Note: the PDK is modified. The flow below ran on ASAP7 with modified .lib files, in which the cells' delays, pin capacitances and power were randomly rescaled. The results are therefore not those of the original ASAP7. The other PDK files (.lef, .gds, wire RC) are unchanged.

[src/rtl/band_sched_ctrl_pkg.sv]
// Shared types and sizing helpers for the banded image scheduler.
package band_sched_pkg;

  typedef enum logic [1:0] {
    ST_IDLE = 2'd0,
    ST_RUN  = 2'd1,
    ST_DONE = 2'd2
  } top_state_e;

  localparam logic MODE_SERIAL  = 1'b0;
  localparam logic MODE_OVERLAP = 1'b1;

  function automatic int calc_band_len(input int kernel_rows, input int img_cols, input int ch_num);
    return kernel_rows * img_cols * ch_num;
  endfunction

  function automatic int calc_num_bands(input int img_rows, input int kernel_rows);
    return img_rows - kernel_rows + 1;
  endfunction

endpackage

[src/rtl/band_sched_ctrl_if.sv]
// Start/abort control plus fetch-side and core-side handshakes of the band scheduler.
interface band_sched_ctrl_if
  import band_sched_pkg::*;
#(
  parameter int ROW_W = 10,
  parameter int LEN_W = 20
);
  logic             start_i;
  logic             abort_i;
  logic             mode_i;
  logic             fetch_done_i;
  logic             fetch_run_o;
  logic [LEN_W-1:0] fetch_len_o;
  logic [ROW_W-1:0] fetch_row_o;
  logic             fetch_slot_o;
  logic             core_done_i;
  logic             core_run_o;
  logic [ROW_W-1:0] core_row_o;
  logic             core_slot_o;
  logic             busy_o;
  logic             done_o;
  logic [1:0]       state_o;

  modport master (
    output start_i, abort_i, mode_i, fetch_done_i, core_done_i,
    input  fetch_run_o, fetch_len_o, fetch_row_o, fetch_slot_o,
    input  core_run_o, core_row_o, core_slot_o, busy_o, done_o, state_o
  );

  modport slave (
    input  start_i, abort_i, mode_i, fetch_done_i, core_done_i,
    output fetch_run_o, fetch_len_o, fetch_row_o, fetch_slot_o,
    output core_run_o, core_row_o, core_slot_o, busy_o, done_o, state_o
  );
endinterface

[src/rtl/band_sched_ctrl_slot_tracker.sv]
// Full flags for the two ping-pong band buffer slots; a set and a clear on
// different slots may land on the same edge.
module pingpong_slot_tracker
  import band_sched_pkg::*;
(
  input  logic       clk,
  input  logic       rst,
  input  logic       clr_all,
  input  logic       set_en,
  input  logic       set_slot,
  input  logic       clr_en,
  input  logic       clr_slot,
  output logic [1:0] full
);
  logic [1:0] full_r;
  logic [1:0] full_s;

  // next flag values: frame clear wins, otherwise apply clear then set
  always_comb begin
    full_s = full_r;
    if (clr_all) begin
      full_s = 2'b00;
    end else begin
      if (clr_en) begin
        full_s[clr_slot] = 1'b0;
      end else begin
        full_s[clr_slot] = full_r[clr_slot];
      end
      if (set_en) begin
        full_s[set_slot] = 1'b1;
      end else begin
        full_s[set_slot] = full_s[set_slot];
      end
    end
  end

  // flag register
  always_ff @(posedge clk or posedge rst) begin
    if (rst) begin
      full_r <= 2'b00;
    end else begin
      full_r <= full_s;
    end
  end

  assign full = full_r;
endmodule

[src/rtl/band_sched_ctrl.sv]
// Frame-level band scheduler: overlaps BRAM fetch of band k+1 with core processing
// of band k through a two-slot buffer, or strictly alternates in serial mode.
module band_sched_ctrl
  import band_sched_pkg::*;
#(
  parameter int IMG_ROWS    = 540,
  parameter int IMG_COLS    = 540,
  parameter int KERNEL_ROWS = 3,
  parameter int CH_NUM      = 1,
  parameter int ROW_W       = 10,
  parameter int LEN_W       = 20
) (
  input logic              clk,
  input logic              rst,
  band_sched_ctrl_if.slave bus
);
  localparam int BAND_LEN  = calc_band_len(KERNEL_ROWS, IMG_COLS, CH_NUM);
  localparam int NUM_BANDS = calc_num_bands(IMG_ROWS, KERNEL_ROWS);
  localparam logic [ROW_W-1:0] NUM_BANDS_W = ROW_W'(NUM_BANDS);
  localparam logic [ROW_W-1:0] ROW_ONE     = ROW_W'(1);
  localparam logic [LEN_W-1:0] BAND_LEN_W  = LEN_W'(BAND_LEN);

  top_state_e       state_r, state_s;
  logic             mode_r, mode_s;
  logic [ROW_W-1:0] fetch_cnt_r, fetch_cnt_s, core_cnt_r, core_cnt_s;
  logic             fetch_run_r, fetch_run_s, core_run_r, core_run_s;
  logic [LEN_W-1:0] fetch_len_r, fetch_len_s;
  logic [ROW_W-1:0] fetch_row_r, fetch_row_s, core_row_r, core_row_s;
  logic             fetch_slot_r, fetch_slot_s, core_slot_r, core_slot_s;
  logic             busy_r, busy_s, done_r, done_s;
  logic             clr_all_s, set_en_s, clr_en_s;
  logic             fetch_issue_s, core_issue_s;
  logic [1:0]       full_s;

  pingpong_slot_tracker u_slots (
    .clk      (clk),
    .rst      (rst),
    .clr_all  (clr_all_s),
    .set_en   (set_en_s),
    .set_slot (fetch_cnt_r[0]),
    .clr_en   (clr_en_s),
    .clr_slot (core_cnt_r[0]),
    .full     (full_s)
  );

  // Serial mode only fetches into a fully drained buffer with the core idle.
  assign fetch_issue_s = (fetch_cnt_r < NUM_BANDS_W) && !full_s[fetch_cnt_r[0]] && !fetch_run_r &&
                         ((mode_r == MODE_OVERLAP) || ((full_s == 2'b00) && !core_run_r));
  assign core_issue_s  = (core_cnt_r < NUM_BANDS_W) && full_s[core_cnt_r[0]] && !core_run_r;

  // top FSM, fetch/core engines and registered output values
  always_comb begin
    state_s     = state_r;
    mode_s      = mode_r;
    fetch_cnt_s = fetch_cnt_r;
    core_cnt_s  = core_cnt_r;
    fetch_run_s = 1'b0;
    core_run_s  = 1'b0;
    clr_all_s   = 1'b0;
    set_en_s    = 1'b0;
    clr_en_s    = 1'b0;
    case (state_r)
      ST_IDLE: begin
        if (bus.start_i) begin
          state_s     = ST_RUN;
          mode_s      = bus.mode_i;
          fetch_cnt_s = {ROW_W{1'b0}};
          core_cnt_s  = {ROW_W{1'b0}};
          clr_all_s   = 1'b1;
        end else begin
          state_s = ST_IDLE;
        end
      end
      ST_RUN: begin
        if (bus.abort_i) begin
          state_s     = ST_IDLE;
          fetch_cnt_s = {ROW_W{1'b0}};
          core_cnt_s  = {ROW_W{1'b0}};
          clr_all_s   = 1'b1;
        end else begin
          if (fetch_run_r) begin
            if (bus.fetch_done_i) begin
              set_en_s    = 1'b1;
              fetch_cnt_s = (fetch_cnt_r < NUM_BANDS_W) ? fetch_cnt_r + ROW_ONE : fetch_cnt_r;
            end else begin
              fetch_run_s = 1'b1;
            end
          end else begin
            fetch_run_s = fetch_issue_s;
          end
          if (core_run_r) begin
            if (bus.core_done_i) begin
              clr_en_s   = 1'b1;
              core_cnt_s = (core_cnt_r < NUM_BANDS_W) ? core_cnt_r + ROW_ONE : core_cnt_r;
            end else begin
              core_run_s = 1'b1;
            end
          end else begin
            core_run_s = core_issue_s;
          end
          if (core_cnt_s == NUM_BANDS_W) begin
            state_s     = ST_DONE;
            fetch_run_s = 1'b0;
            core_run_s  = 1'b0;
          end else begin
            state_s = ST_RUN;
          end
        end
      end
      ST_DONE: begin
        if (bus.abort_i) begin
          state_s     = ST_IDLE;
          fetch_cnt_s = {ROW_W{1'b0}};
          core_cnt_s  = {ROW_W{1'b0}};
          clr_all_s   = 1'b1;
        end else if (bus.start_i) begin
          state_s     = ST_RUN;
          mode_s      = bus.mode_i;
          fetch_cnt_s = {ROW_W{1'b0}};
          core_cnt_s  = {ROW_W{1'b0}};
          clr_all_s   = 1'b1;
        end else begin
          state_s = ST_DONE;
        end
      end
      default: begin
        state_s     = ST_IDLE;
        fetch_cnt_s = {ROW_W{1'b0}};
        core_cnt_s  = {ROW_W{1'b0}};
        clr_all_s   = 1'b1;
      end
    endcase

    fetch_len_s  = fetch_run_s ? BAND_LEN_W : {LEN_W{1'b0}};
    fetch_row_s  = fetch_run_s ? fetch_cnt_s : {ROW_W{1'b0}};
    fetch_slot_s = fetch_run_s ? fetch_cnt_s[0] : 1'b0;
    core_row_s   = core_run_s ? core_cnt_s : {ROW_W{1'b0}};
    core_slot_s  = core_run_s ? core_cnt_s[0] : 1'b0;
    busy_s       = (state_s == ST_RUN);
    done_s       = (state_s == ST_DONE);
  end

  // state, counters and output registers
  always_ff @(posedge clk or posedge rst) begin
    if (rst) begin
      state_r      <= ST_IDLE;
      mode_r       <= MODE_SERIAL;
      fetch_cnt_r  <= {ROW_W{1'b0}};
      core_cnt_r   <= {ROW_W{1'b0}};
      fetch_run_r  <= 1'b0;
      core_run_r   <= 1'b0;
      fetch_len_r  <= {LEN_W{1'b0}};
      fetch_row_r  <= {ROW_W{1'b0}};
      fetch_slot_r <= 1'b0;
      core_row_r   <= {ROW_W{1'b0}};
      core_slot_r  <= 1'b0;
      busy_r       <= 1'b0;
      done_r       <= 1'b0;
    end else begin
      state_r      <= state_s;
      mode_r       <= mode_s;
      fetch_cnt_r  <= fetch_cnt_s;
      core_cnt_r   <= core_cnt_s;
      fetch_run_r  <= fetch_run_s;
      core_run_r   <= core_run_s;
      fetch_len_r  <= fetch_len_s;
      fetch_row_r  <= fetch_row_s;
      fetch_slot_r <= fetch_slot_s;
      core_row_r   <= core_row_s;
      core_slot_r  <= core_slot_s;
      busy_r       <= busy_s;
      done_r       <= done_s;
    end
  end

  assign bus.fetch_run_o  = fetch_run_r;
  assign bus.fetch_len_o  = fetch_len_r;
  assign bus.fetch_row_o  = fetch_row_r;
  assign bus.fetch_slot_o = fetch_slot_r;
  assign bus.core_run_o   = core_run_r;
  assign bus.core_row_o   = core_row_r;
  assign bus.core_slot_o  = core_slot_r;
  assign bus.busy_o       = busy_r;
  assign bus.done_o       = done_r;
  assign bus.state_o      = state_r;
endmodule

[src/flat_wrapper.sv]
// flat-port wrapper written by rule: the top's interface ports become plain ports
module band_sched_ctrl_flat import band_sched_pkg::*;
#(
  parameter int IMG_ROWS    = 540,
  parameter int IMG_COLS    = 540,
  parameter int KERNEL_ROWS = 3,
  parameter int CH_NUM      = 1,
  parameter int ROW_W       = 10,
  parameter int LEN_W       = 20
)
  (clk, rst, bus_start_i, bus_abort_i, bus_mode_i, bus_fetch_done_i, bus_core_done_i, bus_fetch_run_o, bus_fetch_len_o, bus_fetch_row_o, bus_fetch_slot_o, bus_core_run_o, bus_core_row_o, bus_core_slot_o, bus_busy_o, bus_done_o, bus_state_o);
  band_sched_ctrl_if #(.ROW_W(ROW_W), .LEN_W(LEN_W)) bus_i ();
  input logic clk;
  input logic rst;
  input wire logic [$bits(bus_i.start_i)-1:0] bus_start_i;
  input wire logic [$bits(bus_i.abort_i)-1:0] bus_abort_i;
  input wire logic [$bits(bus_i.mode_i)-1:0] bus_mode_i;
  input wire logic [$bits(bus_i.fetch_done_i)-1:0] bus_fetch_done_i;
  input wire logic [$bits(bus_i.core_done_i)-1:0] bus_core_done_i;
  output wire logic [$bits(bus_i.fetch_run_o)-1:0] bus_fetch_run_o;
  output wire logic [$bits(bus_i.fetch_len_o)-1:0] bus_fetch_len_o;
  output wire logic [$bits(bus_i.fetch_row_o)-1:0] bus_fetch_row_o;
  output wire logic [$bits(bus_i.fetch_slot_o)-1:0] bus_fetch_slot_o;
  output wire logic [$bits(bus_i.core_run_o)-1:0] bus_core_run_o;
  output wire logic [$bits(bus_i.core_row_o)-1:0] bus_core_row_o;
  output wire logic [$bits(bus_i.core_slot_o)-1:0] bus_core_slot_o;
  output wire logic [$bits(bus_i.busy_o)-1:0] bus_busy_o;
  output wire logic [$bits(bus_i.done_o)-1:0] bus_done_o;
  output wire logic [$bits(bus_i.state_o)-1:0] bus_state_o;
  assign bus_i.start_i = bus_start_i;
  assign bus_i.abort_i = bus_abort_i;
  assign bus_i.mode_i = bus_mode_i;
  assign bus_i.fetch_done_i = bus_fetch_done_i;
  assign bus_i.core_done_i = bus_core_done_i;
  assign bus_fetch_run_o = bus_i.fetch_run_o;
  assign bus_fetch_len_o = bus_i.fetch_len_o;
  assign bus_fetch_row_o = bus_i.fetch_row_o;
  assign bus_fetch_slot_o = bus_i.fetch_slot_o;
  assign bus_core_run_o = bus_i.core_run_o;
  assign bus_core_row_o = bus_i.core_row_o;
  assign bus_core_slot_o = bus_i.core_slot_o;
  assign bus_busy_o = bus_i.busy_o;
  assign bus_done_o = bus_i.done_o;
  assign bus_state_o = bus_i.state_o;
  band_sched_ctrl #(.IMG_ROWS(IMG_ROWS), .IMG_COLS(IMG_COLS), .KERNEL_ROWS(KERNEL_ROWS), .CH_NUM(CH_NUM), .ROW_W(ROW_W), .LEN_W(LEN_W)) u_core (.clk(clk), .rst(rst), .bus(bus_i));
endmodule
[config.mk]
export PLATFORM = asap7
export DESIGN_NAME = band_sched_ctrl_flat
export DESIGN_NICKNAME = d
export VERILOG_FILES = /design/src/rtl/band_sched_ctrl_pkg.sv /design/src/rtl/band_sched_ctrl_if.sv /design/src/rtl/band_sched_ctrl_slot_tracker.sv /design/src/rtl/band_sched_ctrl.sv /design/src/flat_wrapper.sv
export SDC_FILE = /design/constraint.sdc
export NUM_CORES = 1
export LEC_CHECK = 0
export ABC_AREA = 1
export BC_NLDM_LIB_FILES = /design/modified/asap7sc7p5t_AO_RVT_FF_nldm_211120.lib /design/modified/asap7sc7p5t_INVBUF_RVT_FF_nldm_220122.lib /design/modified/asap7sc7p5t_OA_RVT_FF_nldm_211120.lib /design/modified/asap7sc7p5t_SIMPLE_RVT_FF_nldm_211120.lib /design/modified/asap7sc7p5t_SEQ_RVT_FF_nldm_220123.lib
export BUFFER_PORTS_ARGS = -buffer_cell BUFx4_ASAP7_75t_R
export CORE_MARGIN = 1
export CORE_UTILIZATION = 50
export CORNER = BC
export CTS_CLUSTER_SIZE = 10
export DETAILED_ROUTE_END_ITERATION = 7
export GPL_TIMING_DRIVEN = 0
export MAX_ROUTING_LAYER = M5
export PLACE_DENSITY = 0.74
export RECOVER_POWER = 50
export SYNTH_ARGS = -nofsm -noshare
export SYNTH_HDL_FRONTEND = slang
export SYNTH_HIERARCHICAL = 1
export SYNTH_MINIMUM_KEEP_SIZE = 0
export SYNTH_SLANG_ARGS = --single-unit
[constraint.sdc]
# times in ps, capacitances in fF
create_clock -name clk -period 620 [get_ports clk]
set_clock_uncertainty 20 [all_clocks]
set_input_delay 62 -clock clk [delete_from_list [all_inputs] [get_ports clk]]
set_output_delay 62 -clock clk [all_outputs]
set_load 2 [all_outputs]
[asap7_excerpts/config.mk]
# From asap7/config.mk (excerpt)
# The design's config.mk overrides what is set with ?=.
export DONT_USE_CELLS          = *x1p*_ASAP7* *xp*_ASAP7*
export DONT_USE_CELLS          += SDF* ICG*
export IO_PLACER_H             ?= M4
export IO_PLACER_V             ?= M5
export PLACE_DENSITY ?= 0.60
export MIN_ROUTING_LAYER       ?= M2
export MIN_CLK_ROUTING_LAYER   ?= M4
export MAX_ROUTING_LAYER       ?= M7
[asap7_excerpts/tech.lef]
# From asap7/lef/asap7_tech_1x_201209.lef (excerpt)
LAYER M2
  TYPE ROUTING ;
  DIRECTION HORIZONTAL ;
  WIDTH 0.018 ;
  PITCH 0.045 0.036 ;
END M2
LAYER M3
  TYPE ROUTING ;
  DIRECTION VERTICAL ;
  PITCH 0.036 ;
  WIDTH 0.018 ;
END M3
LAYER M4
  TYPE ROUTING ;
  DIRECTION HORIZONTAL ;
  PITCH 0.048 ;
  WIDTH 0.024 ;
END M4
LAYER M5
  TYPE ROUTING ;
  DIRECTION VERTICAL ;
  PITCH 0.048 ;
  WIDTH 0.024 ;
END M5
LAYER M6
  TYPE ROUTING ;
  DIRECTION HORIZONTAL ;
  PITCH 0.064 ;
  WIDTH 0.032 ;
END M6
LAYER M7
  TYPE ROUTING ;
  DIRECTION VERTICAL ;
  PITCH 0.064 ;
  WIDTH 0.032 ;
  TYPE ROUTING ;
  DIRECTION VERTICAL ;
END M7
# From asap7/lef/asap7sc7p5t_28_R_1x_220121a.lef (excerpt)
SITE asap7sc7p5t
  CLASS CORE ;
  SIZE 0.054 BY 0.270 ;
END asap7sc7p5t
[asap7_excerpts/setRC.tcl]
# From asap7/setRC.tcl (excerpt)
# Resistance in kohm and capacitance in fF, per um of wire. Final timing uses extracted values instead.
set_layer_rc -layer M2 -resistance 4.62311E-02 -capacitance 1.84542E-01
set_layer_rc -layer M3 -resistance 3.63251E-02 -capacitance 1.53955E-01
set_layer_rc -layer M4 -resistance 2.03083E-02 -capacitance 1.89434E-01
set_layer_rc -layer M5 -resistance 1.93005E-02 -capacitance 1.71593E-01
set_layer_rc -layer M6 -resistance 1.18619E-02 -capacitance 1.76146E-01
set_layer_rc -layer M7 -resistance 1.25311E-02 -capacitance 1.47030E-01
set_wire_rc -signal -resistance 3.23151E-02 -capacitance 1.73323E-01
set_wire_rc -clock -resistance 5.13971E-02 -capacitance 1.44549E-01
[asap7_excerpts/modified/cells.lib]
/* modified .lib (not the original values) */
/* Excerpt of the modified library that the flow read. Cells: for some kinds of gate, the type with
   the most instances after synthesis of the first run. It also covers part of the worst setup path
   after synthesis of the first run. Delay tables are given for some arcs of that path, cut to the
   rows and columns near its slews and loads. Further tables are examples, with their first few
   index points only. Units and nominal conditions, the same in each file, are given once. Other
   cells, attributes and tables are omitted. */
/* /design/modified/asap7sc7p5t_AO_RVT_FF_nldm_211120.lib (modified) */
library (asap7sc7p5t_AO_RVT_FF_nldm_211120) {
  delay_model : table_lookup;
  capacitive_load_unit (1,ff);
  leakage_power_unit : "1pW";
  time_unit : "1ps";
  voltage_unit : "1V";
  nom_voltage : 0.77;
  lu_table_template (delay_template_7x7_x1) {
    variable_1 : input_net_transition;
    variable_2 : total_output_net_capacitance;
  }
  cell (AO21x1_ASAP7_75t_R) {
    area : 0.08748;
    leakage_power () {
      value : 73.8136;
    }
    pin (Y) {
      direction : output;
      function : "(A1 * A2) + (B)";
    }
    pin (A1) {
      direction : input;
      capacitance : 0.76261;
    }
    pin (A2) {
      direction : input;
      capacitance : 0.780033;
    }
    pin (B) {
      direction : input;
      capacitance : 0.780389;
    }
  }
  cell (AOI21x1_ASAP7_75t_R) {
    area : 0.11664;
    pin (Y) {
      direction : output;
      function : "(!A1 * !B) + (!A2 * !B)";
      timing () {
        related_pin : "A2";
        timing_sense : negative_unate;
        timing_type : combinational;
        cell_rise (delay_template_7x7_x1) {
          index_1 ("5, 10");
          index_2 ("2.88, 5.76, 11.52");
          values ( \
            "13.5333, 21.0639, 36.0889", \
            "14.7916, 22.3188, 37.4098" \
          );
        }
      }
    }
    pin (A1) {
      direction : input;
      capacitance : 1.52494;
    }
    pin (A2) {
      direction : input;
      capacitance : 1.34042;
    }
    pin (B) {
      direction : input;
      capacitance : 1.52719;
    }
  }
}
/* /design/modified/asap7sc7p5t_INVBUF_RVT_FF_nldm_220122.lib (modified) */
library (asap7sc7p5t_INVBUF_RVT_FF_nldm_211120) {
  lu_table_template (delay_template_7x7_x1) {
    variable_1 : input_net_transition;
    variable_2 : total_output_net_capacitance;
  }
  power_lut_template (power_template_7x7_x1) {
    variable_1 : input_transition_time;
    variable_2 : total_output_net_capacitance;
  }
  cell (BUFx2_ASAP7_75t_R) {
    area : 0.0729;
    leakage_power () {
      value : 37.4008;
    }
    pin (Y) {
      direction : output;
      function : "A";
    }
    pin (A) {
      direction : input;
      capacitance : 0.675139;
    }
  }
  cell (BUFx6f_ASAP7_75t_R) {
    area : 0.1458;
    pin (Y) {
      direction : output;
      function : "A";
      timing () {
        related_pin : "A";
        timing_sense : positive_unate;
        timing_type : combinational;
        cell_rise (delay_template_7x7_x1) {
          index_1 ("40, 80");
          index_2 ("2.88, 5.76, 11.52");
          values ( \
            "27.9578, 30.5766, 35.0435", \
            "34.6692, 37.4434, 42.0594" \
          );
        }
      }
    }
    pin (A) {
      direction : input;
      capacitance : 1.5598;
    }
  }
  cell (INVx1_ASAP7_75t_R) {
    area : 0.04374;
    leakage_power () {
      value : 28.3761;
    }
    pin (Y) {
      direction : output;
      function : "!A";
      internal_power () {
        related_pin : "A";
        rise_power (power_template_7x7_x1) {
          index_1 ("5, 10, 20");
          index_2 ("0.72, 1.44");
          values ( \
            "0.10928, 0.112548", \
            "0.105218, 0.107185", \
            "0.106637, 0.107405" \
          );
        }
      }
    }
    pin (A) {
      direction : input;
      capacitance : 0.765762;
    }
  }
  cell (INVx5_ASAP7_75t_R) {
    area : 0.10206;
    pin (Y) {
      direction : output;
      function : "!A";
      timing () {
        related_pin : "A";
        timing_sense : negative_unate;
        timing_type : combinational;
        cell_rise (delay_template_7x7_x1) {
          index_1 ("40, 80");
          index_2 ("2.88, 5.76, 11.52");
          values ( \
            "17.1594, 22.9097, 31.9518", \
            "23.0958, 30.6832, 42.9562" \
          );
        }
      }
    }
    pin (A) {
      direction : input;
      capacitance : 3.61583;
    }
  }
}
/* /design/modified/asap7sc7p5t_OA_RVT_FF_nldm_211120.lib (modified) */
library (asap7sc7p5t_OA_RVT_FF_nldm_211120) {
  lu_table_template (delay_template_7x7_x1) {
    variable_1 : input_net_transition;
    variable_2 : total_output_net_capacitance;
  }
  cell (OAI22x1_ASAP7_75t_R) {
    area : 0.1458;
    leakage_power () {
      value : 52.8343;
    }
    pin (Y) {
      direction : output;
      function : "(!A1 * !A2) + (!B1 * !B2)";
      timing () {
        related_pin : "A1";
        timing_sense : negative_unate;
        timing_type : combinational;
        cell_rise (delay_template_7x7_x1) {
          index_1 ("5, 10, 20");
          index_2 ("0.72, 1.44, 2.88");
          values ( \
            "7.1181, 9.02009, 12.6877", \
            "8.16928, 10.0657, 13.7783", \
            "9.7079, 11.9496, 15.9594" \
          );
        }
      }
    }
    pin (A1) {
      direction : input;
      capacitance : 1.4731;
    }
    pin (A2) {
      direction : input;
      capacitance : 1.64228;
    }
    pin (B1) {
      direction : input;
      capacitance : 1.3584;
    }
    pin (B2) {
      direction : input;
      capacitance : 1.53659;
    }
  }
}
/* /design/modified/asap7sc7p5t_SIMPLE_RVT_FF_nldm_211120.lib (modified) */
library (asap7sc7p5t_SIMPLE_RVT_FF_nldm_250407) {
  lu_table_template (delay_template_7x7) {
    variable_1 : input_net_transition;
    variable_2 : total_output_net_capacitance;
  }
  power_lut_template (power_template_7x7) {
    variable_1 : input_transition_time;
    variable_2 : total_output_net_capacitance;
  }
  cell (AND3x2_ASAP7_75t_R) {
    area : 0.10206;
    cell_leakage_power : 79.905;
    leakage_power () {
      value : 79.905;
    }
    pin (Y) {
      direction : output;
      function : "(A * B * C)";
      timing () {
        related_pin : "C";
        timing_sense : positive_unate;
        timing_type : combinational;
        cell_fall (delay_template_7x7) {
          index_1 ("5, 10");
          index_2 ("1.44, 2.88");
          values ( \
            "12.6084, 14.6628", \
            "14.2547, 16.3096" \
          );
        }
      }
      internal_power () {
        related_pin : "C";
        rise_power (power_template_7x7) {
          index_1 ("5, 10");
          index_2 ("1.44, 2.88");
          values ( \
            "0.375329, 0.382315", \
            "0.369317, 0.375972" \
          );
        }
      }
    }
    pin (A) {
      direction : input;
      capacitance : 0.902694;
    }
    pin (B) {
      direction : input;
      capacitance : 0.845022;
    }
    pin (C) {
      direction : input;
      capacitance : 0.890815;
    }
  }
  cell (NAND2x1_ASAP7_75t_R) {
    area : 0.08748;
    cell_leakage_power : 46.0044;
    leakage_power () {
      value : 46.0044;
    }
    pin (Y) {
      direction : output;
      function : "(!A) + (!B)";
      timing () {
        related_pin : "A";
        timing_sense : negative_unate;
        timing_type : combinational;
        cell_rise (delay_template_7x7) {
          index_1 ("5, 10, 20");
          index_2 ("0.72, 1.44, 2.88");
          values ( \
            "13.1058, 16.4897, 23.0673", \
            "15.8758, 19.2799, 25.9023", \
            "20.7774, 24.8276, 31.7112" \
          );
        }
      }
    }
    pin (A) {
      direction : input;
      capacitance : 1.13293;
    }
    pin (B) {
      direction : input;
      capacitance : 1.13458;
    }
  }
  cell (NOR2x1_ASAP7_75t_R) {
    area : 0.08748;
    cell_leakage_power : 25.2301;
    leakage_power () {
      value : 25.2301;
    }
    pin (Y) {
      direction : output;
      function : "(!A * !B)";
      timing () {
        related_pin : "A";
        timing_sense : negative_unate;
        timing_type : combinational;
        cell_rise (delay_template_7x7) {
          index_1 ("5, 10, 20");
          index_2 ("0.72, 1.44, 2.88");
          values ( \
            "10.228, 13.0756, 18.6453", \
            "12.0652, 15.0037, 20.6012", \
            "14.432, 17.9356, 24.1553" \
          );
        }
      }
    }
    pin (A) {
      direction : input;
      capacitance : 1.42717;
    }
    pin (B) {
      direction : input;
      capacitance : 1.44649;
    }
  }
  cell (TIEHIx1_ASAP7_75t_R) {
    area : 0.04374;
    cell_leakage_power : 0.432423;
    leakage_power () {
      value : 0.432423;
    }
    pin (H) {
      direction : output;
      function : "1";
    }
  }
  cell (XOR2x2_ASAP7_75t_R) {
    area : 0.16038;
    cell_leakage_power : 82.0144;
    leakage_power () {
      value : 82.0144;
    }
    pin (Y) {
      direction : output;
      function : "(A * !B) + (!A * B)";
      timing () {
        related_pin : "A";
        timing_sense : non_unate;
        timing_type : combinational;
        cell_fall (delay_template_7x7) {
          index_1 ("5, 10, 20");
          index_2 ("1.44, 2.88");
          values ( \
            "17.9989, 20.4735", \
            "19.4732, 21.9456", \
            "22.5319, 24.9912" \
          );
        }
      }
    }
    pin (A) {
      direction : input;
      capacitance : 0.926118;
    }
    pin (B) {
      direction : input;
      capacitance : 1.00602;
    }
  }
}
/* /design/modified/asap7sc7p5t_SEQ_RVT_FF_nldm_220123.lib (modified) */
library (asap7sc7p5t_SEQ_RVT_FF_nldm_220123) {
  lu_table_template (delay_template_7x7) {
    variable_1 : input_net_transition;
    variable_2 : total_output_net_capacitance;
  }
  power_lut_template (passive_power_template_7x1) {
    variable_1 : input_transition_time;
  }
  cell (DFFASRHQNx1_ASAP7_75t_R) {
    area : 0.37908;
    leakage_power () {
      value : 87.7087;
    }
    pin (QN) {
      direction : output;
      function : "IQN";
      timing () {
        related_pin : "CLK";
        timing_sense : non_unate;
        timing_type : rising_edge;
        cell_fall (delay_template_7x7) {
          index_1 ("5, 10");
          index_2 ("5.76, 11.52");
          values ( \
            "54.1343, 69.0487", \
            "55.6079, 70.5217" \
          );
        }
      }
    }
    pin (CLK) {
      direction : input;
      capacitance : 0.669192;
      internal_power () {
        when : "(!D * !RESETN * !SETN * !QN)";
        rise_power (passive_power_template_7x1) {
          index_1 ("5, 10");
          values ( \
            "0.30774, 0.303287" \
          );
        }
      }
    }
    pin (D) {
      direction : input;
      capacitance : 0.829161;
    }
    pin (RESETN) {
      direction : input;
      capacitance : 1.06787;
    }
    pin (SETN) {
      direction : input;
      capacitance : 1.54873;
    }
    ff (IQN,IQNN) {
      clear : "!SETN";
      clocked_on : "CLK";
      next_state : "!D";
      preset : "!RESETN";
    }
  }
}
(results with the modified .lib)
Cells and area after synthesis of the first run, for the excerpt's cell types
{"cell": "DFFASRHQNx1", "count": 47, "total_area_um2": 17.817}
{"cell": "INVx1", "count": 46, "total_area_um2": 2.012}
{"cell": "BUFx2", "count": 27, "total_area_um2": 1.968}
{"cell": "AND3x2", "count": 21, "total_area_um2": 2.143}
{"cell": "AO21x1", "count": 18, "total_area_um2": 1.575}
{"cell": "XOR2x2", "count": 7, "total_area_um2": 1.123}
{"cell": "NAND2x1", "count": 7, "total_area_um2": 0.612}
{"cell": "OAI22x1", "count": 6, "total_area_um2": 0.875}
{"cell": "AOI21x1", "count": 6, "total_area_um2": 0.700}
{"cell": "NOR2x1", "count": 6, "total_area_um2": 0.525}
{"cell": "BUFx6f", "count": 2, "total_area_um2": 0.292}
{"cell": "TIEHIx1", "count": 2, "total_area_um2": 0.087}
{"cell": "INVx5", "count": 1, "total_area_um2": 0.102}
{"cell": "types not in the excerpt (18)", "count": 88, "total_area_um2": 8.719}
{"cell": "total", "count": 284, "total_area_um2": 38.550}

Slew, load and delay along the worst setup path after synthesis of the first run
OpenSTA, ideal clock, no wires.
{"block": "synth_launch", "path_kind": "reg2reg", "launch_clock_arrival_ps": 0.0}
{"cell": "DFFASRHQNx1", "arc": "CLK to QN", "edges": "rise to fall", "in_slew_ps": 0.0, "output_load_fF": 7.25, "arc_delay_ps": 56.5, "t_out_ps": 56.5}
{"cell": "INVx5", "arc": "A to Y", "edges": "fall to rise", "in_slew_ps": 45.4, "output_load_fF": 5.39, "arc_delay_ps": 23.2, "t_out_ps": 79.7}
{"cell": "AND3x4", "arc": "A to Y", "edges": "rise to rise", "in_slew_ps": 28.2, "output_load_fF": 3.28, "arc_delay_ps": 24.1, "t_out_ps": 103.8}
{"cell": "AND2x4", "arc": "B to Y", "edges": "rise to rise", "in_slew_ps": 11.2, "output_load_fF": 3.43, "arc_delay_ps": 15.6, "t_out_ps": 119.5}
{"cell": "AND3x1", "arc": "B to Y", "edges": "rise to rise", "in_slew_ps": 8.9, "output_load_fF": 0.85, "arc_delay_ps": 17.3, "t_out_ps": 136.7}
{"cell": "XOR2x2", "arc": "A to Y", "edges": "rise to fall", "in_slew_ps": 9.9, "output_load_fF": 2.27, "arc_delay_ps": 20.9, "t_out_ps": 157.6}
{"cell": "AND2x2", "arc": "B to Y", "edges": "fall to fall", "in_slew_ps": 10.7, "output_load_fF": 0.87, "arc_delay_ps": 14.3, "t_out_ps": 171.9}
{"cell": "AND3x2", "arc": "C to Y", "edges": "fall to fall", "in_slew_ps": 5.7, "output_load_fF": 2.11, "arc_delay_ps": 13.8, "t_out_ps": 185.7}
{"cell": "AOI21x1", "arc": "A2 to Y", "edges": "fall to rise", "in_slew_ps": 7.9, "output_load_fF": 5.69, "arc_delay_ps": 21.6, "t_out_ps": 207.3}
{"cell": "BUFx6f", "arc": "A to Y", "edges": "rise to rise", "in_slew_ps": 40.7, "output_load_fF": 10.33, "arc_delay_ps": 34.2, "t_out_ps": 241.6}
{"cell": "AND3x2", "arc": "A to Y", "edges": "rise to rise", "in_slew_ps": 21.7, "output_load_fF": 0.83, "arc_delay_ps": 22.1, "t_out_ps": 263.6}
{"block": "synth_path_end", "t_arrival_ps": 263.6, "required_ps": 585.8, "path_slack_ps": 322.1}

(results with the modified .lib)
==> key figures, run 1 <==
Pwr
  – LEAKAGE: 15.9 nW
  – Pwr dens: 3510 nW/µm²
  – Worst vdd ir: 1.78 mV

Timing
  – Max Freq: 3010 MHz
  – Hold Fails Final Rpt: 0
  – Max-slew violation count: 0
  – Measured slew at the worst slew-check pin: 145 ps
  – Final setup margin: 288 ps
  – Setup_tns: 0 ps
  – Minimum clock period: 332 ps
  – Setup-failing EPs final: 0
  – Slew headroom: 0.546
  – Final period utilization: 0.536
  – RSZ-0062 raised after global routing: no
  – Hold_ws: 13.5 ps

Critical path
  – Reg2Reg Depth: 10
  – Startpoint types: flip-flop
  – R2r setup slk: 288 ps
  – Worst EP required: 656 ps
  – CP arrival: 369 ps
  – Critical setup path kind: reg -> reg
  – Crit path capture type: flip-flop
  – Reg2reg start: u_core/core_cnt_r[0]$_DFF_PP0_
  – Worst-path maximum fanout: 10
  – FF-to-FF End: u_core/bus.core_row_o[7]$_DFF_PP0_

Routing
  – Vias per std cell: 5.74
  – First-pass DRT Iterations: 2
  – Total number of vias: 2640
  – Per-cell routed wire length: 1.45 µm
  – Antenna-violating nets left: 0
  – Starting DRT DRC Count: 49
  – Routed WL: 669 µm
  – Drc violations: 0

Logic synthesis
  – Synth Area per Inst: 0.136 µm²
  – Post-synthesis cell type count: 31
  – Seq/Total Area, Yosys: 0.462
  – Cell Area, Synth: 38.6 µm²
  – Synth warn: 34
  – Mapped Cells: 284
  – Seq cells post-synth: 47

Die
  – Starting Density: 0.510
  – Std-Cell Rows: 32
  – Core footprint: 75.6 µm²
  – Die area: 116 µm²
  – Die X: 10.8 µm
  – IO Pins: 55
  – DIE HEIGHT: 10.8 µm

CTS
  – H-tree Lvls: 2
  – Clk pin slew, worst setup/hold paths: 64 ps
  – Num CTS Buffers: 5
  – CTS root buffer: BUFx2
  – Clk buf depth: 2
  – CTS tree: done
  – Post-CTS Setup Repair Bufs: 0
  – Worst skew pair latency: 73 ps
  – Clock Sinks: 47

Final layout
  – Fill cells: 418
  – Most common cell after layout, fill and taps aside: INVx1
  – Area grow syn2layout: 24.6%
  – Area occupied by registers: 17.8 µm²
  – Share of layout cells above drive strength 1: 0.384
  – NumNets Final: 402
  – Antenna fix cells: 0
  – Layout Cells excl Fill: 460
  – Footprint of the multi-input gates: 15.2 µm²
  – Commonest cells after routing, fill and taps aside: INVx1 (48), DFFASRHQNx1 (47), TIEHIx1 (47)

Global routing
  – Total GRT Usage: 0.0975
  – Vias in the first global route: 2509
  – Largest net degree at the start of global routing: 21
  – Global-route wire length before repair: 1100 µm
  – GRT overflow: 0

Placed design
  – Dpl cells: 448
  – Gpl congestion: 0.615
  – Dpl hpwl: 530 µm
  – PortBufs: 39
  – Dpl ws: 291 ps

Min path
  – Hold Path Class: in -> reg
  – Worst hold start: bus_start_i
  – Hold EP: u_core/bus.state_o[0]$_DFF_PP0_
  – Hold Path Depth: 3

Run status
  – Run status: completed

Job
  – Max-cap violation count: 0
-- how the worst max path moves through the flow --
stage                                              start  cells past startpoint  slack (ps)                                  to
after CTS                 u_core/core_cnt_r[0]$_DFF_PP0_                     10         290  u_core/bus.core_row_o[7]$_DFF_PP0_
after global routing      u_core/core_cnt_r[1]$_DFF_PP0_                     10         277  u_core/bus.core_row_o[7]$_DFF_PP0_
after global placement                               rst                      2         289     u_core/fetch_cnt_r[3]$_DFF_PP0_
after detailed placement                 bus_core_done_i                     11         291  u_core/bus.core_row_o[7]$_DFF_PP0_
final                     u_core/core_cnt_r[0]$_DFF_PP0_                     10         288  u_core/bus.core_row_o[7]$_DFF_PP0_
after floorplan           u_core/core_cnt_r[0]$_DFF_PP0_                     10         322  u_core/bus.core_row_o[1]$_DFF_PP0_
-- kinds of logic after synthesis --
family	count (synthesis)	synth area share
other	3	0.00340
DFF	47	0.462
buffers and inverters	91	0.139
AOI/OAI and AO/OA	51	0.149
xor gates and xnor gates	9	0.0382
and+or+nand+nor	83	0.208
-- area by class of cell --
class	count	share of cell area
sequential	47	0.371
clock inverter	3	0.00577
clock buffer	5	0.00759
timing repair buffer	45	0.0920
buffer	30	0.0489
tap	64	0.0389
inverter	61	0.0622
tie	62	0.0565
multi-input combinational	143	0.317
-- synth_stat cells --
| cell type | count | area (µm²) |
|---|---|---|
| AND3x2 | 21 | 2.14 |
| INVx2 | 9 | 0.525 |
| AO22x1 | 5 | 0.656 |
| AO21x1 | 18 | 1.57 |
| DFFASRHQNx1 | 47 | 17.8 |
| NOR2x1 | 6 | 0.525 |
| TIELOx1 | 1 | 0.0437 |
| INVx3 | 4 | 0.292 |
| OA22x2 | 1 | 0.146 |
| AO32x1 | 6 | 0.700 |
| OAI21x1 | 6 | 0.700 |
| INVx1 | 46 | 2.01 |
| AND2x2 | 19 | 1.66 |
| BUFx6f | 2 | 0.292 |
| XOR2x1 | 2 | 0.350 |
| AOI211x1 | 1 | 0.175 |
| AND3x4 | 1 | 0.204 |
| AND4x1 | 4 | 0.408 |
| NAND2x2 | 1 | 0.146 |
| OA21x2 | 2 | 0.204 |
| AND3x1 | 20 | 1.75 |
| INVx4 | 1 | 0.0875 |
| NAND2x1 | 7 | 0.612 |
| INVx5 | 1 | 0.102 |
| AOI21x1 | 6 | 0.700 |
| BUFx3 | 1 | 0.0875 |
| OAI22x1 | 6 | 0.875 |
| TIEHIx1 | 2 | 0.0875 |
| XOR2x2 | 7 | 1.12 |
| BUFx2 | 27 | 1.97 |
| AND2x4 | 4 | 0.583 |
-- power by group --
group	switching, mW	internal, mW
registers	0.00145	0.0608
logic	0.0281	0.0141
clock network	0.0499	0.0144
-- repair_timing --
item,4_1_cts,5_1_grt
endpoints found under the hold margin,14,1
hold buffers,3,1
resized for setup,0,0
-- metrics by stage --
stage | power, mW | utilization | cell area, µm²
after floorplan | 0.0955 | - | 41.1
after global placement | 0.104 | 0.622 | 47.0
after detailed placement | 0.106 | 0.628 | 47.5
after CTS | 0.171 | 0.640 | 48.3
after global routing | 0.174 | 0.635 | 48.0
final | 0.169 | 0.635 | 48.0
-- flip-flops by register name, indices dropped and copies added (netlist names) --
name	count
u_core/bus.fetch_len_o	1
u_core/fetch_cnt_r	10
u_core/bus.core_run_o	1
u_core/bus.fetch_slot_o	1
u_core/bus.core_row_o	10
u_core/bus.state_o	2
u_core/mode_r	1
u_core/bus.fetch_row_o	9
u_core/core_cnt_r	10
u_core/u_slots/full	2
-- layer usage --
layer	up-vias	GRT usage	wire length [µm]
M4	34	0.0246	58
M3	147	0.155	334
M5	0	0.0248	27
M6	0	-	0
M7	-	-	0
M1	1041	-	-
M2	1418	0.162	249
-- worst max-delay path: stages (launching register included) --
cell         delay, ps
DFFASRHQNx1         70
INVx5               25
AND3x4              25
AND2x4              16
AND3x1              18
XOR2x2              21
AND2x2              15
AND3x2              14
AOI21x1             25
BUFx6f              36
AND3x2              24
(Power assumes the default switching activity.)
==> run 2, diff against run 1 <==
==> constraint.sdc (replaced) <==
# times in ps, capacitances in fF
create_clock -name clk -period 310 [get_ports clk]
set_clock_uncertainty 20 [all_clocks]
set_input_delay 31 -clock clk [delete_from_list [all_inputs] [get_ports clk]]
set_output_delay 31 -clock clk [all_outputs]
set_load 2 [all_outputs]
(results with the modified .lib)
==> run 2 against run 1 <==
Effect of this change: the run now ends with negative setup slack unresolved; sequential power increased by 100%; critical path depth up 1; worst setup slack got worse by 300 ps; clock power grew 100%; sequential share of layout area shrank 1.6 points; sequential cell count unchanged; core utilization rose by 2.9 points; largest cell class unchanged.
==> key figures, run 2 (synthesis results as in run 1) <==
Timing
  – Hold Fails Final Rpt: 0 (unchanged)
  – Measured slew at the worst slew-check pin: 148 ps (was 145 ps)
  – Final period utilization: 1.04 (was 0.536)
  – Setup-failing EPs final: 22 (was 0)
  – Max Freq: 3100 MHz (was 3010 MHz)
  – Minimum clock period: 323 ps (was 332 ps)
  – RSZ-0062 raised after global routing: yes (was no)
  – Hold_ws: 4.72 ps (was 13.5 ps)
  – Slew headroom: 0.539 (was 0.546)
  – Setup_tns: -171 ps (was 0 ps)
  – Final setup margin: -12.7 ps (was 288 ps)
  – Max-slew violation count: 0 (unchanged)

CTS
  – H-tree Lvls: 2 (unchanged)
  – CTS root buffer: BUFx2 (unchanged)
  – Clk buf depth: 2 (unchanged)
  – Num CTS Buffers: 5 (unchanged)
  – Clk pin slew, worst setup/hold paths: 61 ps (was 64 ps)
  – Worst skew pair latency: 73 ps (about the same)
  – CTS tree: done (unchanged)
  – Clock Sinks: 47 (unchanged)

Job
  – Max-cap violation count: 0 (unchanged)

Global routing
  – GRT overflow: 0 (unchanged)
  – Global-route wire length before repair: 1160 µm (was 1100 µm)
  – Largest net degree at the start of global routing: 21 (unchanged)
  – Total GRT Usage: 0.103 (was 0.0975)
  – Vias in the first global route: 2614 (was 2509)

Final layout
  – NumNets Final: 427 (was 402)
  – Area grow syn2layout: 30.3% (was 24.6%)
  – Design Area, Final: 50.2 µm² (was 48.0 µm²)
  – Antenna fix cells: 0 (unchanged)
  – Commonest cells after routing, fill and taps aside: DFFASRHQNx1 (47), TIEHIx1 (47), INVx1 (45) (was INVx1 (48), DFFASRHQNx1 (47), TIEHIx1 (47))
  – Share of layout cells above drive strength 1: 0.428 (was 0.384)
  – Layout Cells excl Fill: 485 (was 460)
  – Fin util: 0.665 (was 0.635)

Min path
  – Worst hold start: bus_abort_i (was bus_start_i)
  – Hold Path Class: in -> reg (unchanged)
  – Hold EP: u_core/bus.state_o[1]$_DFF_PP0_ (was u_core/bus.state_o[0]$_DFF_PP0_)
  – Hold Path Depth: 5 (was 3)

Placed design
  – Gpl congestion: 0.615 (unchanged)
  – Dpl hpwl: 530 µm (unchanged)
  – PortBufs: 39 (unchanged)
  – Dpl ws: -7.46 ps (was 291 ps)
  – Post-DP Area: 47.5 µm² (unchanged)
  – Dpl cells: 448 (unchanged)

Die
  – Core footprint: 75.6 µm² (unchanged)
  – Starting Density: 0.510 (unchanged)
  – IO Pins: 55 (unchanged)
  – Die X: 10.8 µm (unchanged)
  – Std-Cell Rows: 32 (unchanged)
  – Die area: 116 µm² (unchanged)
  – DIE HEIGHT: 10.8 µm (unchanged)

Routing
  – Total number of vias: 2762 (was 2640)
  – Drc violations: 0 (unchanged)
  – Wire length on M2: 260 µm (was 249 µm)
  – Vias per std cell: 5.69 (was 5.74)
  – Antenna-violating nets left: 0 (unchanged)
  – Per-cell routed wire length: 1.49 µm (was 1.45 µm)
  – Routed M3 length: 370 µm (was 334 µm)
  – Routed M4 length: 63 µm (was 58 µm)
  – Uppermost routed layer: M5 (unchanged)
  – Starting DRT DRC Count: 40 (was 49)
  – First-pass DRT Iterations: 2 (unchanged)
  – Routed WL: 721 µm (was 669 µm)

Critical path
  – Worst-path maximum fanout: 7 (was 10)
  – FF-to-FF End: u_core/bus.fetch_row_o[7]$_DFF_PP0_ (was u_core/bus.core_row_o[7]$_DFF_PP0_)
  – R2r setup slk: -13 ps (was 288 ps)
  – Critical setup path kind: reg -> reg (unchanged)
  – Reg2Reg Depth: 11 (was 10)
  – Crit path capture type: flip-flop (unchanged)
  – Startpoint types: flip-flop (unchanged)
  – CP arrival: 361 ps (was 369 ps)
  – Reg2reg start: u_core/core_cnt_r[4]$_DFF_PP0_ (was u_core/core_cnt_r[0]$_DFF_PP0_)
  – Worst EP required: 349 ps (was 656 ps)

Pwr
  – Internal power: 0.183 mW (was 0.0893 mW)
  – Clock share of power: 0.375 (was 0.381)
  – Reg power frac: 0.362 (was 0.369)
  – Worst vdd ir: 3.27 mV (was 1.78 mV)
  – LEAKAGE: 17.1 nW (was 15.9 nW)
  – Tot Pwr: 0.344 mW (was 0.169 mW)
  – P_sw: 0.161 mW (was 0.0795 mW)
  – Switching Share: 0.469 (was 0.471)
  – Logic gate share of total power: 0.263 (was 0.250)
  – Pwr dens: 6850 nW/µm² (was 3510 nW/µm²)

Run status
  – Failing checks: negative setup slack
  – Run status: complete, but fails checks (was completed)
[run 2: how the worst max path moves through the flow]
stage                              startpoint                             endpoint  slack (ps)  cells after the start
4_1_cts        u_core/core_cnt_r[4]$_DFF_PP0_  u_core/bus.fetch_row_o[2]$_DFF_PP0_         -12                     11
3_3_place_gp   u_core/core_cnt_r[0]$_DFF_PP0_   u_core/bus.core_row_o[8]$_DFF_PP0_          -7                     10
5_1_grt        u_core/core_cnt_r[4]$_DFF_PP0_   u_core/bus.core_row_o[7]$_DFF_PP0_         -22                     11
3_5_place_dp   u_core/core_cnt_r[1]$_DFF_PP0_   u_core/bus.core_row_o[7]$_DFF_PP0_          -7                     10
2_1_floorplan  u_core/core_cnt_r[0]$_DFF_PP0_   u_core/bus.core_row_o[1]$_DFF_PP0_          12                     10
6_report       u_core/core_cnt_r[4]$_DFF_PP0_  u_core/bus.fetch_row_o[7]$_DFF_PP0_         -13                     11
[run 2: area by class of cell]
| type | instances | area [µm²] |
|---|---|---|
| fillers | 410 | 25.4 |
| flip-flops and latches | 47 | 17.8 |
| multi-input cells | 143 | 15.2 |
| repair buffers | 70 | 6.58 |
| inverters | 61 | 3.03 |
| tie cells | 62 | 2.71 |
| plain buffers | 30 | 2.35 |
| well taps | 64 | 1.87 |
| clock buffers | 5 | 0.365 |
| clock inverters | 3 | 0.277 |
[run 2: worst max-delay path, cell delays in order, from the launching register on]
cell	delay [ps]
DFFASRHQNx1	57
INVx3	21
NAND2x2	19
OAI21x1	13
AOI21x1	20
XOR2x1	24
AND2x2	16
AND2x2	14
AND3x2	13
AOI21x1	32
BUFx3	39
AND3x2	22
[run 2: layer usage]
layer / track usage / vias up
M1: - / 1091
M2: 0.169 / 1475
M3: 0.169 / 162
M4: 0.0242 / 34
M5: 0.0248 / 0
M6: - / 0
M7: - / -
[run 2: power groups by stage]
stage                     logic (mW)  registers, mW  clock network, mW
final                         0.0903          0.125              0.129
after global routing          0.0942          0.125              0.135
after CTS                     0.0920          0.125              0.131
after detailed placement      0.0852          0.127                  0
after global placement        0.0820          0.127                  0
after floorplan               0.0642          0.127                  0
[run 2: repair_timing]
action | 4_1_cts | 5_1_grt
resized for setup | 5 | 0
setup buffers | 14 | 3
gates cloned | 2 | 0
hold buffers | 10 | 0
setup endpoints to repair | 20 | 22
endpoints found under the hold margin | 19 | 0
pin swaps | 23 | 4
==> run 3, diff against run 2 <==
==> constraint.sdc (replaced) <==
# times in ps, capacitances in fF
create_clock -name clk -period 370 [get_ports clk]
set_clock_uncertainty 20 [all_clocks]
set_input_delay 37 -clock clk [delete_from_list [all_inputs] [get_ports clk]]
set_output_delay 37 -clock clk [all_outputs]
set_load 2 [all_outputs]
(results with the modified .lib)
==> run 3 against run 2 <==
Effect of this change: the flow now finishes without violations; hold slack got worse by 2.1 ps; register-to-register slack improved by 51 ps; worst setup slack improved by 51 ps; sequential share of layout area rose by 1.3 points; sequential power fell by 17%.
==> key figures, run 3 (synthesis results as in run 1) <==
CTS
  – H-tree Lvls: 2 (unchanged)
  – Clk pin slew, worst setup/hold paths: 64 ps (was 61 ps)
  – Clk buf depth: 2 (unchanged)
  – Worst skew pair latency: 73 ps (about the same)
  – Clock Sinks: 47 (unchanged)
  – # resized after CTS: 0 (was 5)
  – CTS tree: done (unchanged)
  – Num CTS Buffers: 5 (unchanged)
  – CTS root buffer: BUFx2 (unchanged)
  – Post-CTS Setup Repair Bufs: 0 (was 14)
  – Hold_buf cts: 8 (was 10)

Timing
  – Max Freq: 3010 MHz (was 3100 MHz)
  – RSZ-0062 raised after global routing: no (was yes)
  – Measured slew at the worst slew-check pin: 147 ps (was 148 ps)
  – Hold_ws: 2.58 ps (was 4.72 ps)
  – Slew headroom: 0.541 (was 0.539)
  – Minimum clock period: 332 ps (was 323 ps)
  – Setup_tns: 0 ps (was -171 ps)
  – Final period utilization: 0.898 (was 1.04)
  – Setup-failing EPs final: 0 (was 22)
  – Hold Fails Final Rpt: 0 (unchanged)
  – Max-slew violation count: 0 (unchanged)

Critical path
  – Critical setup path kind: reg -> reg (unchanged)
  – R2r setup slk: 38 ps (was -13 ps)
  – Critical path's top delay family: simple AND/OR/NAND/NOR gates (unchanged)
  – CP Capture Point: u_core/bus.core_row_o[7]$_DFF_PP0_ (was u_core/bus.fetch_row_o[7]$_DFF_PP0_)
  – Critical path depth: 10 (was 11)
  – Worst Setup SP: u_core/core_cnt_r[0]$_DFF_PP0_ (was u_core/core_cnt_r[4]$_DFF_PP0_)
  – Crit path capture type: flip-flop (unchanged)
  – Worst path slowest cell: DFFASRHQNx1 (unchanged)
  – WP buf/inv: 2 (unchanged)
  – Worst EP required: 406 ps (was 349 ps)
  – Reg2Reg Depth: 10 (was 11)
  – Startpoint types: flip-flop (unchanged)
  – Crit-path cells: INVx5 -> AND3x4 -> AND2x4 -> AND3x1 -> XOR2x2 -> AND2x2 -> AND3x2 -> AOI21x1 -> BUFx6f -> AND3x2 (was INVx3 -> NAND2x2 -> OAI21x1 -> AOI21x1 -> XOR2x1 -> AND2x2 -> AND2x2 -> AND3x2 -> AOI21x1 -> BUFx3 -> AND3x2)
  – Reg2reg start: u_core/core_cnt_r[0]$_DFF_PP0_ (was u_core/core_cnt_r[4]$_DFF_PP0_)
  – FF-to-FF End: u_core/bus.core_row_o[7]$_DFF_PP0_ (was u_core/bus.fetch_row_o[7]$_DFF_PP0_)
  – Top cell by count, worst path: AND3x2
  – CP arrival: 369 ps (was 361 ps)
  – Worst-path maximum fanout: 10 (was 7)
  – Max stage delay on crit path: 70 ps (was 57 ps)

Global routing
  – Global-route wire length before repair: 1110 µm (was 1160 µm)
  – Vias in the first global route: 2525 (was 2614)
  – Total GRT Usage: 0.0985 (was 0.103)
  – GRT overflow: 0 (unchanged)
  – Largest net degree at the start of global routing: 21 (unchanged)

Routing
  – Starting DRT DRC Count: 42 (was 40)
  – Vias per std cell: 5.70 (was 5.69)
  – Per-cell routed wire length: 1.45 µm (was 1.49 µm)
  – Routed WL: 672 µm (was 721 µm)
  – Drc violations: 0 (unchanged)
  – First-pass DRT Iterations: 2 (unchanged)
  – Total number of vias: 2652 (was 2762)
  – Antenna-violating nets left: 0 (unchanged)

Final layout
  – Area grow syn2layout: 25.6% (was 30.3%)
  – Fin util: 0.640 (was 0.665)
  – Share of layout cells above drive strength 1: 0.394 (was 0.428)
  – NumNets Final: 407 (was 427)
  – Commonest cells after routing, fill and taps aside: INVx1 (47), DFFASRHQNx1 (47), TIEHIx1 (47) (was DFFASRHQNx1 (47), TIEHIx1 (47), INVx1 (45))
  – Antenna fix cells: 0 (unchanged)

Placed design
  – Gpl congestion: 0.615 (unchanged)
  – Dpl hpwl: 530 µm (unchanged)
  – PortBufs: 39 (unchanged)

Die
  – Die area: 116 µm² (unchanged)
  – DIE HEIGHT: 10.8 µm (unchanged)
  – Core footprint: 75.6 µm² (unchanged)
  – IO Pins: 55 (unchanged)
  – Starting Density: 0.510 (unchanged)
  – Std-Cell Rows: 32 (unchanged)
  – Die X: 10.8 µm (unchanged)

Pwr
  – Pwr dens: 5870 nW/µm² (was 6850 nW/µm²)
  – Tot Pwr: 0.284 mW (was 0.344 mW)
  – LEAKAGE: 16.0 nW (was 17.1 nW)
  – Worst vdd ir: 2.72 mV (was 3.27 mV)

Min path
  – Hold Path Class: in -> reg (unchanged)

Job
  – Max-cap violation count: 0 (unchanged)

Run status
  – Run status: completed (was complete, but fails checks)
-- run 3: cell count changes in the layout (fill, tap and decap cells not counted), sizes merged --
cell and change:
BUF -20
-- run 3: final cells by class --
type                    count  area, µm²
plain buffers              30       2.35
clock buffers               5      0.365
clock inverters             3      0.277
fillers                   414       27.2
inverters                  61       3.00
multi-input cells         143       15.2
flip-flops and latches     47       17.8
well taps                  64       1.87
tie cells                  62       2.71
repair buffers             50       4.78
-- run 3: how the worst min path moves through the flow --
stage	from	to	slack (ps)	cells after the start
global route	bus_fetch_done_i	u_core/fetch_cnt_r[8]$_DFF_PP0_	0.7	5
floorplan	rst	u_core/u_slots/full[0]$_DFF_PP0_	16	1
global placement	u_core/core_cnt_r[7]$_DFF_PP0_	u_core/core_cnt_r[7]$_DFF_PP0_	25	1
detailed placement	u_core/core_cnt_r[7]$_DFF_PP0_	u_core/core_cnt_r[7]$_DFF_PP0_	25	1
finish	bus_fetch_done_i	u_core/fetch_cnt_r[8]$_DFF_PP0_	3	5
CTS	bus_core_done_i	u_core/bus.core_row_o[0]$_DFF_PP0_	0.5	5
-- run 3: stage by stage --
stage	setup slack [ps]	cell area [µm²]	cells
2_1_floorplan	72.1	41.1	343
3_3_place_gp	53.5	47.0	446
3_5_place_dp	52.5	47.5	448
4_1_cts	39.7	48.7	464
5_1_grt	27.1	48.4	465
6_report	37.8	48.4	465
-- run 3: routing by layer --
layer,GRT usage,wire length (µm),vias to the layer above
M1,-,-,1051
M6,-,0,0
M4,0.0232,58,34
M5,0.0248,27,0
M3,0.157,335,147
M2,0.164,251,1420
M7,-,0,-
-- run 3: tightest hold or removal path: stages --
cell,delay (ps)
BUFx4,21
AND2x2,22
NAND2x1,16
OAI22x1,10
OAI21x1,7
-- run 3: where the power goes --
part	internal, mW	total (mW)	leakage, nW	switching, mW
Sequential	0.102	0.104	2.17	0.00256
Clock	0.0241	0.108	0.278	0.0836
Combinational	0.0245	0.0719	13.6	0.0474
